===== src/rtl/req_issuer_pkg.sv =====
// Shared definitions for the request issuer: client FSM states and default sizing.
package req_issuer_pkg;

    localparam int unsigned N_CLIENTS  = 4;
    localparam int unsigned CNT_W      = 3;
    localparam int unsigned STARVE_LIM = 16;

    typedef enum logic [1:0] {
        ST_IDLE = 2'd0,
        ST_REQ  = 2'd1,
        ST_HOLD = 2'd2
    } chan_state_t;

endpackage


===== src/rtl/req_issuer_if.sv =====
// Bus between the request issuer and its clients / downstream priority selector.
interface req_issuer_if;
    import req_issuer_pkg::*;

    logic [N_CLIENTS-1:0]       push;
    logic [N_CLIENTS-1:0]       gnt;
    logic [N_CLIENTS-1:0]       req;
    logic                       en;
    logic [N_CLIENTS*CNT_W-1:0] pend;
    logic [N_CLIENTS-1:0]       full;
    logic [N_CLIENTS-1:0]       done;
    logic [N_CLIENTS-1:0]       starve;
    logic [N_CLIENTS-1:0]       ovf;
    logic                       err;

    modport master (
        output push, gnt,
        input  req, en, pend, full, done, starve, ovf, err
    );

    modport slave (
        input  push, gnt,
        output req, en, pend, full, done, starve, ovf, err
    );

endinterface


===== src/rtl/req_issuer_chan.sv =====
// One client channel: pending counter, IDLE/REQ/HOLD FSM, starvation timer and overflow flag.
module req_issuer_chan #(
    parameter int unsigned CNT_W      = req_issuer_pkg::CNT_W,
    parameter int unsigned STARVE_LIM = req_issuer_pkg::STARVE_LIM
) (
    input  logic             clock,
    input  logic             reset,
    input  logic             push,
    input  logic             grant,
    input  logic             freeze,
    output logic             req,
    output logic [CNT_W-1:0] pend,
    output logic             full,
    output logic             done,
    output logic             starve,
    output logic             ovf
);
    import req_issuer_pkg::*;

    localparam int unsigned      SW   = $clog2(STARVE_LIM + 1);
    localparam logic [SW-1:0]    LIM  = SW'(STARVE_LIM);
    localparam logic [CNT_W-1:0] CMAX = '1;

    chan_state_t      state, nxt_state;
    logic [CNT_W-1:0] cnt, nxt_cnt;
    logic [SW-1:0]    scnt, nxt_scnt;
    logic             acc, drop;

    // Next-state, counter and starvation-timer computation for this client
    always_comb begin
        acc      = grant && (state == ST_REQ);
        drop     = push && !acc && (cnt == CMAX);
        nxt_cnt  = cnt;
        if (push && !acc && (cnt != CMAX)) begin
            nxt_cnt = cnt + CNT_W'(1);
        end else if (acc && !push) begin
            nxt_cnt = cnt - CNT_W'(1);
        end

        nxt_state = state;
        unique case (state)
            ST_IDLE: if (push) nxt_state = ST_REQ;
            ST_REQ:  if (acc)  nxt_state = ST_HOLD;
            ST_HOLD: nxt_state = (nxt_cnt != '0) ? ST_REQ : ST_IDLE;
            default: nxt_state = ST_IDLE;
        endcase

        if ((state == ST_REQ) && !acc) begin
            nxt_scnt = (scnt == LIM) ? scnt : scnt + SW'(1);
        end else begin
            nxt_scnt = '0;
        end
    end

    // Client FSM with registered outputs; an illegal grant elsewhere freezes everything but done
    always_ff @(posedge clock) begin
        if (!reset) begin
            state  <= ST_IDLE;
            cnt    <= '0;
            scnt   <= '0;
            req    <= 1'b0;
            full   <= 1'b0;
            done   <= 1'b0;
            starve <= 1'b0;
            ovf    <= 1'b0;
        end else if (freeze) begin
            done <= 1'b0;
        end else begin
            state  <= nxt_state;
            cnt    <= nxt_cnt;
            scnt   <= nxt_scnt;
            req    <= (nxt_state == ST_REQ);
            full   <= (nxt_cnt == CMAX);
            done   <= acc;
            starve <= (nxt_scnt >= LIM);
            if (drop) ovf <= 1'b1;
        end
    end

    assign pend = cnt;

endmodule


===== src/rtl/req_issuer.sv =====
// Request issuer top: grant legality check, sticky error flag and one channel per client.
module req_issuer #(
    parameter int unsigned N_CLIENTS  = req_issuer_pkg::N_CLIENTS,
    parameter int unsigned CNT_W      = req_issuer_pkg::CNT_W,
    parameter int unsigned STARVE_LIM = req_issuer_pkg::STARVE_LIM
) (
    input  logic         clock,
    input  logic         reset,
    req_issuer_if.slave  bus
);
    import req_issuer_pkg::*;

    logic [N_CLIENTS-1:0]       req_v, full_v, done_v, starve_v, ovf_v, grant_v;
    logic [N_CLIENTS*CNT_W-1:0] pend_v;
    logic                       gnt_onehot, gnt_illegal, err_q;

    // Classify the incoming grant: multi-hot, or aimed at a client not currently requesting
    always_comb begin
        gnt_onehot  = $onehot(bus.gnt);
        gnt_illegal = ((bus.gnt != '0) && !gnt_onehot) || ((bus.gnt & ~req_v) != '0);
        grant_v     = gnt_onehot ? bus.gnt : '0;
    end

    // Sticky illegal-grant flag, cleared only by reset
    always_ff @(posedge clock) begin
        if (!reset) begin
            err_q <= 1'b0;
        end else if (gnt_illegal) begin
            err_q <= 1'b1;
        end
    end

    for (genvar i = 0; i < N_CLIENTS; i++) begin : g_chan
        req_issuer_chan #(
            .CNT_W      (CNT_W),
            .STARVE_LIM (STARVE_LIM)
        ) u_chan (
            .clock  (clock),
            .reset  (reset),
            .push   (bus.push[i]),
            .grant  (grant_v[i]),
            .freeze (gnt_illegal),
            .req    (req_v[i]),
            .pend   (pend_v[i*CNT_W +: CNT_W]),
            .full   (full_v[i]),
            .done   (done_v[i]),
            .starve (starve_v[i]),
            .ovf    (ovf_v[i])
        );
    end

    assign bus.req    = req_v;
    assign bus.en     = |req_v;
    assign bus.pend   = pend_v;
    assign bus.full   = full_v;
    assign bus.done   = done_v;
    assign bus.starve = starve_v;
    assign bus.ovf    = ovf_v;
    assign bus.err    = err_q;

endmodule

===== src/flat_wrapper.sv =====
// flat-port wrapper written by rule: the top's interface ports become plain ports
module req_issuer_flat import req_issuer_pkg::*;
#(
    parameter int unsigned N_CLIENTS  = req_issuer_pkg::N_CLIENTS,
    parameter int unsigned CNT_W      = req_issuer_pkg::CNT_W,
    parameter int unsigned STARVE_LIM = req_issuer_pkg::STARVE_LIM
)
  (clock, reset, bus_push, bus_gnt, bus_req, bus_en, bus_pend, bus_full, bus_done, bus_starve, bus_ovf, bus_err);
  req_issuer_if bus_i ();
  input  logic clock;
  input  logic reset;
  input wire logic [$bits(bus_i.push)-1:0] bus_push;
  input wire logic [$bits(bus_i.gnt)-1:0] bus_gnt;
  output wire logic [$bits(bus_i.req)-1:0] bus_req;
  output wire logic [$bits(bus_i.en)-1:0] bus_en;
  output wire logic [$bits(bus_i.pend)-1:0] bus_pend;
  output wire logic [$bits(bus_i.full)-1:0] bus_full;
  output wire logic [$bits(bus_i.done)-1:0] bus_done;
  output wire logic [$bits(bus_i.starve)-1:0] bus_starve;
  output wire logic [$bits(bus_i.ovf)-1:0] bus_ovf;
  output wire logic [$bits(bus_i.err)-1:0] bus_err;
  assign bus_i.push = bus_push;
  assign bus_i.gnt = bus_gnt;
  assign bus_req = bus_i.req;
  assign bus_en = bus_i.en;
  assign bus_pend = bus_i.pend;
  assign bus_full = bus_i.full;
  assign bus_done = bus_i.done;
  assign bus_starve = bus_i.starve;
  assign bus_ovf = bus_i.ovf;
  assign bus_err = bus_i.err;
  req_issuer #(.N_CLIENTS(N_CLIENTS), .CNT_W(CNT_W), .STARVE_LIM(STARVE_LIM)) u_core (.clock(clock), .reset(reset), .bus(bus_i));
endmodule

===== config.mk =====
export PLATFORM = ihp-sg13g2
export DESIGN_NAME = req_issuer_flat
export DESIGN_NICKNAME = d
export VERILOG_FILES = /design/src/rtl/req_issuer_pkg.sv /design/src/rtl/req_issuer_if.sv /design/src/rtl/req_issuer_chan.sv /design/src/rtl/req_issuer.sv /design/src/flat_wrapper.sv
export SDC_FILE = /design/constraint.sdc
export NUM_CORES = 1
export LEC_CHECK = 0
export BUFFER_PORTS_ARGS = -buffer_cell sg13g2_buf_2
export CAP_MARGIN = 20
export CELL_PAD_IN_SITES_DETAIL_PLACEMENT = 0
export CELL_PAD_IN_SITES_GLOBAL_PLACEMENT = 1
export CORE_ASPECT_RATIO = 1.2
export CORE_MARGIN = 22
export CORE_UTILIZATION = 40
export CTS_BUF_LIST = sg13g2_buf_2 sg13g2_buf_4 sg13g2_buf_8
export DETAILED_ROUTE_END_ITERATION = 16
export PLACE_DENSITY_LB_ADDON = 0.1
export REMOVE_ABC_BUFFERS = 1
export SLEW_MARGIN = 10
export SYNTH_ARGS = -nofsm -noshare
export SYNTH_HDL_FRONTEND = slang
export SYNTH_SLANG_ARGS = --single-unit

===== constraint.sdc =====
create_clock -name clock -period 1.4 [get_ports clock]
set_clock_uncertainty 0.1 [all_clocks]
set_input_delay 0.28 -clock clock [delete_from_list [all_inputs] [get_ports clock]]
set_output_delay 0.28 -clock clock [all_outputs]
set_load 0.01 [all_outputs]

After elaboration in Yosys (flattened, before gate mapping):

Index checks and enable logic that the tools add are counted.

* bits in registers: 61
* output and inout bits: 34

* muxes and demuxes: 33
* bitwise logic cells: 4
* $add $sub $neg: 15
* equality and inequality tests: 29
* reductions and logical operators: 51
* order comparisons: 4

Operators by type and width (count)
* 2-to-1 mux 5 bit: 8
* logical AND 1 bit: 25
* == test 3 bit, second input constant: 8
* 2-to-1 mux 3 bit: 8
* one-hot mux 2 bit (3 select lines): 4
* adder 5 x 1 -> 5 bit, second input constant: 4
* == test 5 bit, second input constant: 4
* greater-or-equal comparator 5 bit, second input constant: 4
* == test 2 x 1 -> 1 bit, second input constant: 8
* 2-to-1 mux 2 bit: 8
* adder 3 x 1 -> 3 bit, second input constant: 4
* inequality test 3 bit, second input constant: 4
* nonzero test 3 bit: 4
* subtractor 3 x 1 -> 3 bit, second input constant: 4
* zero test 1 bit: 9
* == test 2 bit, second input constant: 4
* zero test 2 bit: 4
* AND reduction 2 bit: 4
* nonzero test 4 bit: 2
* adder 1 x 1 -> 2 bit: 2
* bitwise AND 4 bit: 1
* 2-to-1 mux 1 bit: 4
* 2-to-1 mux 4 bit: 1
* NOT 4 bit: 1
* 6 further kinds: 7

Logic depth before layout (Yosys ltp):

Gate-level depths: netlist of run 1.

* depth in word-level cells: 13
* mapped depth: 8
* mapped depth without buffers: 6

By module:

From an unflattened synthesis of run 1, not the netlist that was laid out.

* cell total of the unflattened synthesis: 368
* area total of the unflattened synthesis: 5729.8 um2

Modules (own cells, without submodules)
* req_issuer_chan at u_core.g_chan[1].u_chan ...: area an instance 1391.6 um2, cells an instance 88, seq. area each 636.9 um2, instances 3
* req_issuer_chan at u_core.g_chan[0].u_chan: area an instance 1299.1 um2, cells an instance 82, seq. area each 636.9 um2, instances 1
* req_issuer: area an instance 255.8 um2, cells an instance 22, seq. area each 49.0 um2, instances 1

Worst setup path after synthesis of run 1:

Ideal clock, no wire load.

* kind: input -> register
* start: in bus_gnt[0]
* end: reg u_core.g_chan[1].u_chan.full
* arrival time: 1.110 ns
* stages on the path: 7
* path slack: 0.061 ns
* path buffers: 1
* path through: or2_1 -> buf_4 -> nor4_2 -> nor3_1 -> a221oi_1 -> nand4_1 -> o21ai_1

* longest elaborated chain between the ends: 10
* elaborated cells on any way between the ends: 18

RTL lines
* from (decl): RTL line flat_wrapper.sv:13 `input wire logic [$bits(bus_i.gnt)-1:0] bus_gnt;`
* adder 1 x 1 -> 2 bit (implied by the code): RTL line req_issuer.sv:19 `gnt_onehot = $onehot(bus.gnt);`
* adder 3 bit (implied by the code): RTL line req_issuer.sv:19
* == test 3 x 1 -> 1 bit: RTL line req_issuer.sv:19
* 2-to-1 mux 4 bit: RTL line req_issuer.sv:21 `grant_v = gnt_onehot ? bus.gnt : '0;`
* logical AND 1 bit: RTL line req_issuer_chan.sv:31 `acc = grant && (state == ST_REQ);`
* zero test 1 bit: RTL line req_issuer_chan.sv:34 `if (push && !acc && (cnt != CMAX)) begin`
* logical AND 1 bit (2 in series): RTL line req_issuer_chan.sv:34
* 2-to-1 mux 3 bit: RTL line req_issuer_chan.sv:34
* == test 3 bit: RTL line req_issuer_chan.sv:73 `full <= (nxt_cnt == CMAX);`
* to (signal assigned): RTL line req_issuer_chan.sv:73
* to (decl): RTL line req_issuer_chan.sv:13 `output logic full,`

Several ways; a longest one is shown, not always the timed one.
A chain may end at the register's enable or synchronous reset.

Worst setup path after layout of run 1:

* start: reg u_core.g_chan[3].u_chan.state[0]
* end: reg u_core.g_chan[3].u_chan.starve

* longest elaborated chain between the ends: 6

RTL lines
* from (decl): RTL line req_issuer_chan.sv:24 `chan_state_t state, nxt_state;`
* from (signal assigned): RTL line req_issuer_chan.sv:69 `state <= nxt_state;`
* == test 2 x 1 -> 1 bit *: RTL line req_issuer_chan.sv:31, req_issuer_chan.sv:48
* logical AND 1 bit: RTL line req_issuer_chan.sv:31
* zero test 1 bit: RTL line req_issuer_chan.sv:48 `if ((state == ST_REQ) && !acc) begin`
* logical AND 1 bit *: RTL line req_issuer_chan.sv:48
* 2-to-1 mux 5 bit *: RTL line req_issuer_chan.sv:48
* greater-or-equal comparator 5 bit *: RTL line req_issuer_chan.sv:75 `starve <= (nxt_scnt >= LIM);`
* to (signal assigned): RTL line req_issuer_chan.sv:75
* to (decl): RTL line req_issuer_chan.sv:15 `output logic starve,`

Every way passes the cells marked *; elsewhere a longest branch is shown, timed or not.

==> flow_summary.yaml, run 1 <==
timing:
  rsz0062_at_grt: "false"
  drv_fanout: 0
  fmax_mhz: 769
  tightestPinTransition_ps: 223
  slew_headroom_pct: 91.1
  finalSetupViolations: 0
  hold_viol: 0
  fin_ws_ps: 100
  setup-tns-final_ps: 0
  post-route-min-period_ps: 1300
  fin_crit_sh_pct: 92.8
  final_max_slew_viol_count: 0
floorplan:
  ios: 44
  start_util_pct: 40.8
  num_rows: 34
  die_area_um2: 26700
  nWellTaps: 0
  die_h_um: 175
  core_area_um2: 13900
  die_w_um: 153
layout:
  drive_gt1_share_pct: 13.9
  multi_input_area_um2: 2670
  fin_cells: 538
  antennaDiodeCount: 0
  area.growth.synth_to_final_pct: 21.7
  fillers: 880
  mostFrequentLayoutCell: "buf_1"
  nNetsFinal: 547
  utilization_pct: 49.7
  register_area_um2: 2600
  final_cell_mix: "57 x buf_1, 53 x tiehi, 52 x dfrbpq_1"
synthesis:
  synthTopCellsByArea: "dfrbpq_1 46%, o21ai_1 7.0%, nor2_1 6.9%, a21oi_1 5.1%, buf_1 4.3%"
  yosysUniqueCellTypes: 29
  yosysWarnings: 1
  ys_seq_elements: 53
  syn_avg_cell_area_um2: 14.2
  yosysSeqAreaShare_pct: 45.6
  yosys.area.top_type_share_pct: 45.6
  synth_top_area_cell: "dfrbpq_1"
  syn_area_um2: 5690
  netlist_instances: 401
routing:
  wl_metal3_um: 4810
  vias: 3008
  wl_metal2_um: 6140
  drtAntennaViolNets: 0
  firstDrtPassIters: 4
  wl_metal4_um: 148
  drc_errors: 0
  finalWirelength_um: 11100
  drt_iter0_drc: 154
  via_per_inst: 5.59
  wl_per_cell_um: 20.6
setup_path:
  cp.required_ps: 1410
  crit_arrival_ps: 1310
  startpoint_type: "flip-flop"
  crit_fanout: 6
  end_kind: "flip-flop"
  critical_path_class: "reg2reg"
global_routing:
  metal4_usage_pct: 0.0171
  metal3_usage_pct: 8.94
  grt-ovfl-total: 0
  grt_max_degree: 9
  antenna_found_initial: 0
  grt_use_total_pct: 5.82
  grt.busiest_layer: "Metal2"
  first_global_vias: 2982
  grt.metal2_usage_pct: 15.1
  grt_pass1_wl_um: 18000
clock_tree:
  insertion_delay_ps: 240
  ctsHtreeMaxLevel: 3
  post-cts-setup-buffers: 0
  cts_buffer_depth: 2
  cts_made_buffers: 9
  tritoncts: "done"
  clk_pin_slew_ps: 50
  ctsHoldBuffers: 0
  cts-root-buf: "buf_4"
  cts.sinks: 53
pwr:
  power.leakage_nw: 454
  power_density_nw_per_um2: 400
  vdd_ir_drop_max_mv: 5.69
  total_power_w: 0.00277
place:
  place.port_buffers: 43
  place_hpwl_um: 8550
  post-place-ws_ps: -142
  dp.cells: 526
  gp_congestion: 0.520
worst_hold_path:
  hold_path.class: "in2reg"
run:
  max_cap_violations: 0
outcome:
  status: "finished clean"
[timing repair]
action                                  4_1_cts  5_1_grt
endpoints found under the setup margin        0       23
gates resized for setup                       0        5
hold endpoints to repair                      0        0
[critical path, stage by stage (launching register included)]
cell and delay, ps:
dfrbpq_1 210, nand2b_1 80, nand4_1 130, a21o_2 210, buf_2 120, or4_1 210
a21oi_1 100
[cells by family (layout without fill, tap and decap cells)]
| group | count (synthesis) | count (layout) | synth area share (%) |
|---|---|---|---|
| buffers and inverters | 62 | 147 | 7.55 |
| AOI/OAI and AO/OA | 108 | 108 | 19.0 |
| other | 1 | 53 | 0.127 |
| and+or+nand+nor | 177 | 177 | 27.8 |
| DFF | 53 | 53 | 45.6 |
[synth_stat cells, drive strengths merged]
library cell	count
nand2	20
inv	21
or2	7
a21oi	33
or3	6
dfrbpq	53
nor2b	19
nand4	6
and4	2
nor3	14
a221oi	8
and2	10
nand2b	12
nand3	10
tiehi	1
o21ai	44
a22oi	18
and3	4
or4	3
a21o	5
nor4	9
nor2	55
buf	41
[layer usage]
layer   share of wire (%)  vias to the layer above
Metal5                  0                        -
Metal1                  -                     1644
Metal3                 43                       35
Metal2                 55                     1329
Metal4                1.3                        0
[sequential cells by signal (all words and copies together) (netlist names)]
name,cells
u_core.bus.err,1
u_core.g_chan.u_chan.done,4
u_core.g_chan.u_chan.full,4
u_core.g_chan.u_chan.ovf,4
u_core.g_chan.u_chan.pend,12
u_core.g_chan.u_chan.scnt,16
u_core.g_chan.u_chan.starve,4
u_core.g_chan.u_chan.state,8
[metrics by stage]
step,area (µm²),hold slack (ps)
final,6930,170
after global routing,6930,152
after CTS,6920,157
after detailed placement,6770,181
after global placement,6770,172
after floorplan,5760,187
[final timing paths]
path / start / end / slack, ps / cells past startpoint
hold reg to reg: u_core.g_chan[1].u_chan.ovf / u_core.g_chan[1].u_chan.ovf / 190 / 2
setup / recovery: u_core.g_chan[3].u_chan.state[0] / u_core.g_chan[3].u_chan.starve / 100 / 6
hold / removal: reset / u_core.g_chan[0].u_chan.full / 170 / 3
setup reg to reg: u_core.g_chan[3].u_chan.state[0] / u_core.g_chan[3].u_chan.starve / 100 / 6
[area by class of cell]
class,instances,area share (%)
clock buffer,9,1.88
clock inverter,3,0.236
inverter,21,1.65
multi-input combinational,285,38.6
sequential,53,37.5
tie,53,5.55
timing repair buffer,114,14.6
[power breakdown]
| part | internal [W] | switching (W) |
|---|---|---|
| combinational | 0.0000515 | 0.0000877 |
| clock | 0.000244 | 0.000339 |
| sequential | 0.00205 | 0.00000448 |
Note: power is estimated with default switching activity, not from simulation.
==> run 2, diff against run 1 <==
--- a/config.mk
+++ b/config.mk
@@ -19,4 +19,5 @@
 export SLEW_MARGIN = 10
 export SYNTH_ARGS = -nofsm -noshare
 export SYNTH_HDL_FRONTEND = slang
+export SYNTH_HIERARCHICAL = 1
 export SYNTH_SLANG_ARGS = --single-unit
==> flow_summary.yaml, run 2 <==
setup_path:
  crit_arrival_ps: 1460
  end_kind: "flip-flop"
  crit_chain: "nand2b_1, nand4_1, or2_2, buf_8, nor2b_1, and4_1, o21ai_1, and3_1"
  cp.depth: 8
  critical_path_class: "reg2reg"
  crit_buf_inv: 1
  crit_fanout: 8
  cp_top_family: "simple AND/OR/NAND/NOR gates"
  cp.required_ps: 1430
  cp_slowest_stage_delay_ps: 240
  startpoint_type: "flip-flop"
  critPathSlowestCell: "or2_2"
  reg2regPathDepth: 8
outcome:
  violations: "setup timing"
  status: "finished, violations left"
floorplan:
  nWellTaps: 0
  start_util_pct: 40.9
  num_rows: 34
  core_area_um2: 14000
  die_area_um2: 26800
  ios: 44
  die_h_um: 175
  die_w_um: 153
timing:
  slew_headroom_pct: 90.9
  finalSetupViolations: 6
  fin_crit_sh_pct: 102
  hold_viol: 0
  final_max_slew_viol_count: 0
  fmax_mhz: 700
  tightestPinTransition_ps: 227
  post-route-min-period_ps: 1430
  rsz0062_at_grt: "true"
  drv_fanout: 0
  setup-tns-final_ps: -83.1
  fin_ws_ps: -29.1
routing:
  drtAntennaViolNets: 0
  drc_errors: 0
  firstDrtPassIters: 4
  wl_metal2_um: 6020
  wl_metal4_um: 102
  vias: 2920
  finalWirelength_um: 10600
  via_per_inst: 5.33
  wl_metal3_um: 4490
  drt_iter0_drc: 101
  wl_per_cell_um: 19.4
synthesis:
  yosysUniqueCellTypes: 35
  yosysSeqAreaShare_pct: 45.3
  syn_area_um2: 5730
  ys_seq_elements: 53
  synth_top_area_cell: "dfrbpq_1"
  synthTopCellsByArea: "dfrbpq_1 45%, nor3_1 4.9%, o21ai_1 4.9%, nor2_1 4.8%, a21oi_1 4.0%"
  yosys.area.top_type_share_pct: 45.3
  synth.most_common_cell: "dfrbpq_1"
  netlist_instances: 368
  synth_common_cells: "53 x dfrbpq_1, 38 x nor2_1, 35 x inv_1"
  syn_avg_cell_area_um2: 15.6
  ys.flop_type: "dfrbpq_1"
  yosysWarnings: 8
pwr:
  total_power_w: 0.00278
  vdd_ir_drop_max_mv: 5.61
  power.leakage_nw: 438
  power_density_nw_per_um2: 377
run:
  max_cap_violations: 0
global_routing:
  antenna_found_initial: 0
  grt_use_total_pct: 5.42
  first_global_vias: 2902
  grt-ovfl-total: 0
  grt_max_degree: 9
  grt_pass1_wl_um: 17000
place:
  place.port_buffers: 43
  dpl-instance-area_um2: 6860
  dp.cells: 521
  gp_congestion: 0.493
  place_hpwl_um: 8170
layout:
  antennaDiodeCount: 0
  largest_reg_flops: 20
  drive_gt1_share_pct: 23.4
  final_cell_mix: "62 x buf_1, 58 x buf_2, 53 x tiehi"
  nNetsFinal: 557
  mostFrequentLayoutCell: "buf_1"
  fin_cells: 548
  final_cell_area_um2: 7370
  largest-register: "u_core/g_chan.u_chan/scnt"
  area.growth.synth_to_final_pct: 28.6
clock_tree:
  tritoncts: "done"
  insertion_delay_ps: 240
  cts_made_buffers: 9
  cts-root-buf: "buf_4"
  cts_buffer_depth: 2
  cts.sinks: 53
  ctsHtreeMaxLevel: 3
  clk_pin_slew_ps: 50
  ctsHoldBuffers: 0
worst_hold_path:
  holdPathStages: 3
  hold_path.class: "in2reg"
[run 2: cell count changes after synthesis, moves of 8 or more]
cell	previous run	this run
inv_1	21	35
xnor2_1	0	9
nor2_1	54	38
buf_1	34	1
nand3_1	10	24
nor3_1	14	31
and2_1	10	0
nor2b_1	19	9
a22oi_1	18	1
xor2_1	0	8
o21ai_1	44	31
[run 2: cell type report]
class	instances	area, µm²
Fill cell	860	6630
Multi-Input combinational cell	259	2710
Sequential cell	53	2600
Timing Repair Buffer	135	1310
Tie cell	53	385
Inverter	36	221
Clock buffer	9	131
Clock inverter	3	16.3
[run 2: path summary, 6_finish.rpt]
check	start	end	slack, ps
worst max-delay path	u_core/g_chan[3].u_chan/state[0]	u_core/g_chan[1].u_chan/pend[1]	-30
worst min-delay path	reset	u_core/g_chan[3].u_chan/pend[2]	180
worst max register to register	u_core/g_chan[3].u_chan/state[0]	u_core/g_chan[1].u_chan/pend[1]	-30
worst min register to register	u_core/g_chan[2].u_chan/ovf	u_core/g_chan[2].u_chan/ovf	200
[run 2: repair_timing]
item	CTS	global route
setup endpoints to repair	14	46
resized for setup	6	40
setup buffers	10	8
gates cloned	0	0
pin swaps	5	33
[run 2: stage by stage]
stage	utilization, %	hold WS, ps	worst slack, ps
after floorplan	-	189	-169
after global placement	49.0	181	-168
after detailed placement	49.0	184	-211
after CTS	50.8	177	-13.6
after global routing	52.6	170	-111
final	52.6	179	-29.1
[run 2: logic make-up (layout without fill, tap and decap cells)]
| group | after synthesis | count (layout) | share of synthesized area [%] |
|---|---|---|---|
| XOR/XNOR | 17 | 17 | 4.31 |
| other | 5 | 53 | 0.633 |
| AO/OA/AOI/OAI | 66 | 66 | 11.3 |
| flip-flops | 53 | 53 | 45.3 |
| AND/OR/NAND/NOR | 176 | 176 | 29.9 |
| buffers and inverters | 51 | 183 | 8.52 |
[run 2: per-layer routing]
| metal | track usage [%] | up-vias | share of wire [%] |
|---|---|---|---|
| Metal1 | - | 1624 | - |
| Metal2 | 13.7 | 1261 | 57 |
| Metal5 | 0 | - | 0 |
| Metal3 | 8.58 | 35 | 42 |
| Metal4 | 0 | 0 | 0.96 |
[run 2: worst reg2reg max path: stages (launching register included)]
cell and delay, ps:
dfrbpq_2 200, nand2b_1 70, nand4_1 150, or2_2 240
buf_8 120, nor2b_1 110, and4_1 180, o21ai_1 60
and3_1 80
[run 2: where the power goes]
group          internal, W  switching (W)
sequential         0.00205     0.00000497
clock             0.000244       0.000331
combinational    0.0000595      0.0000929
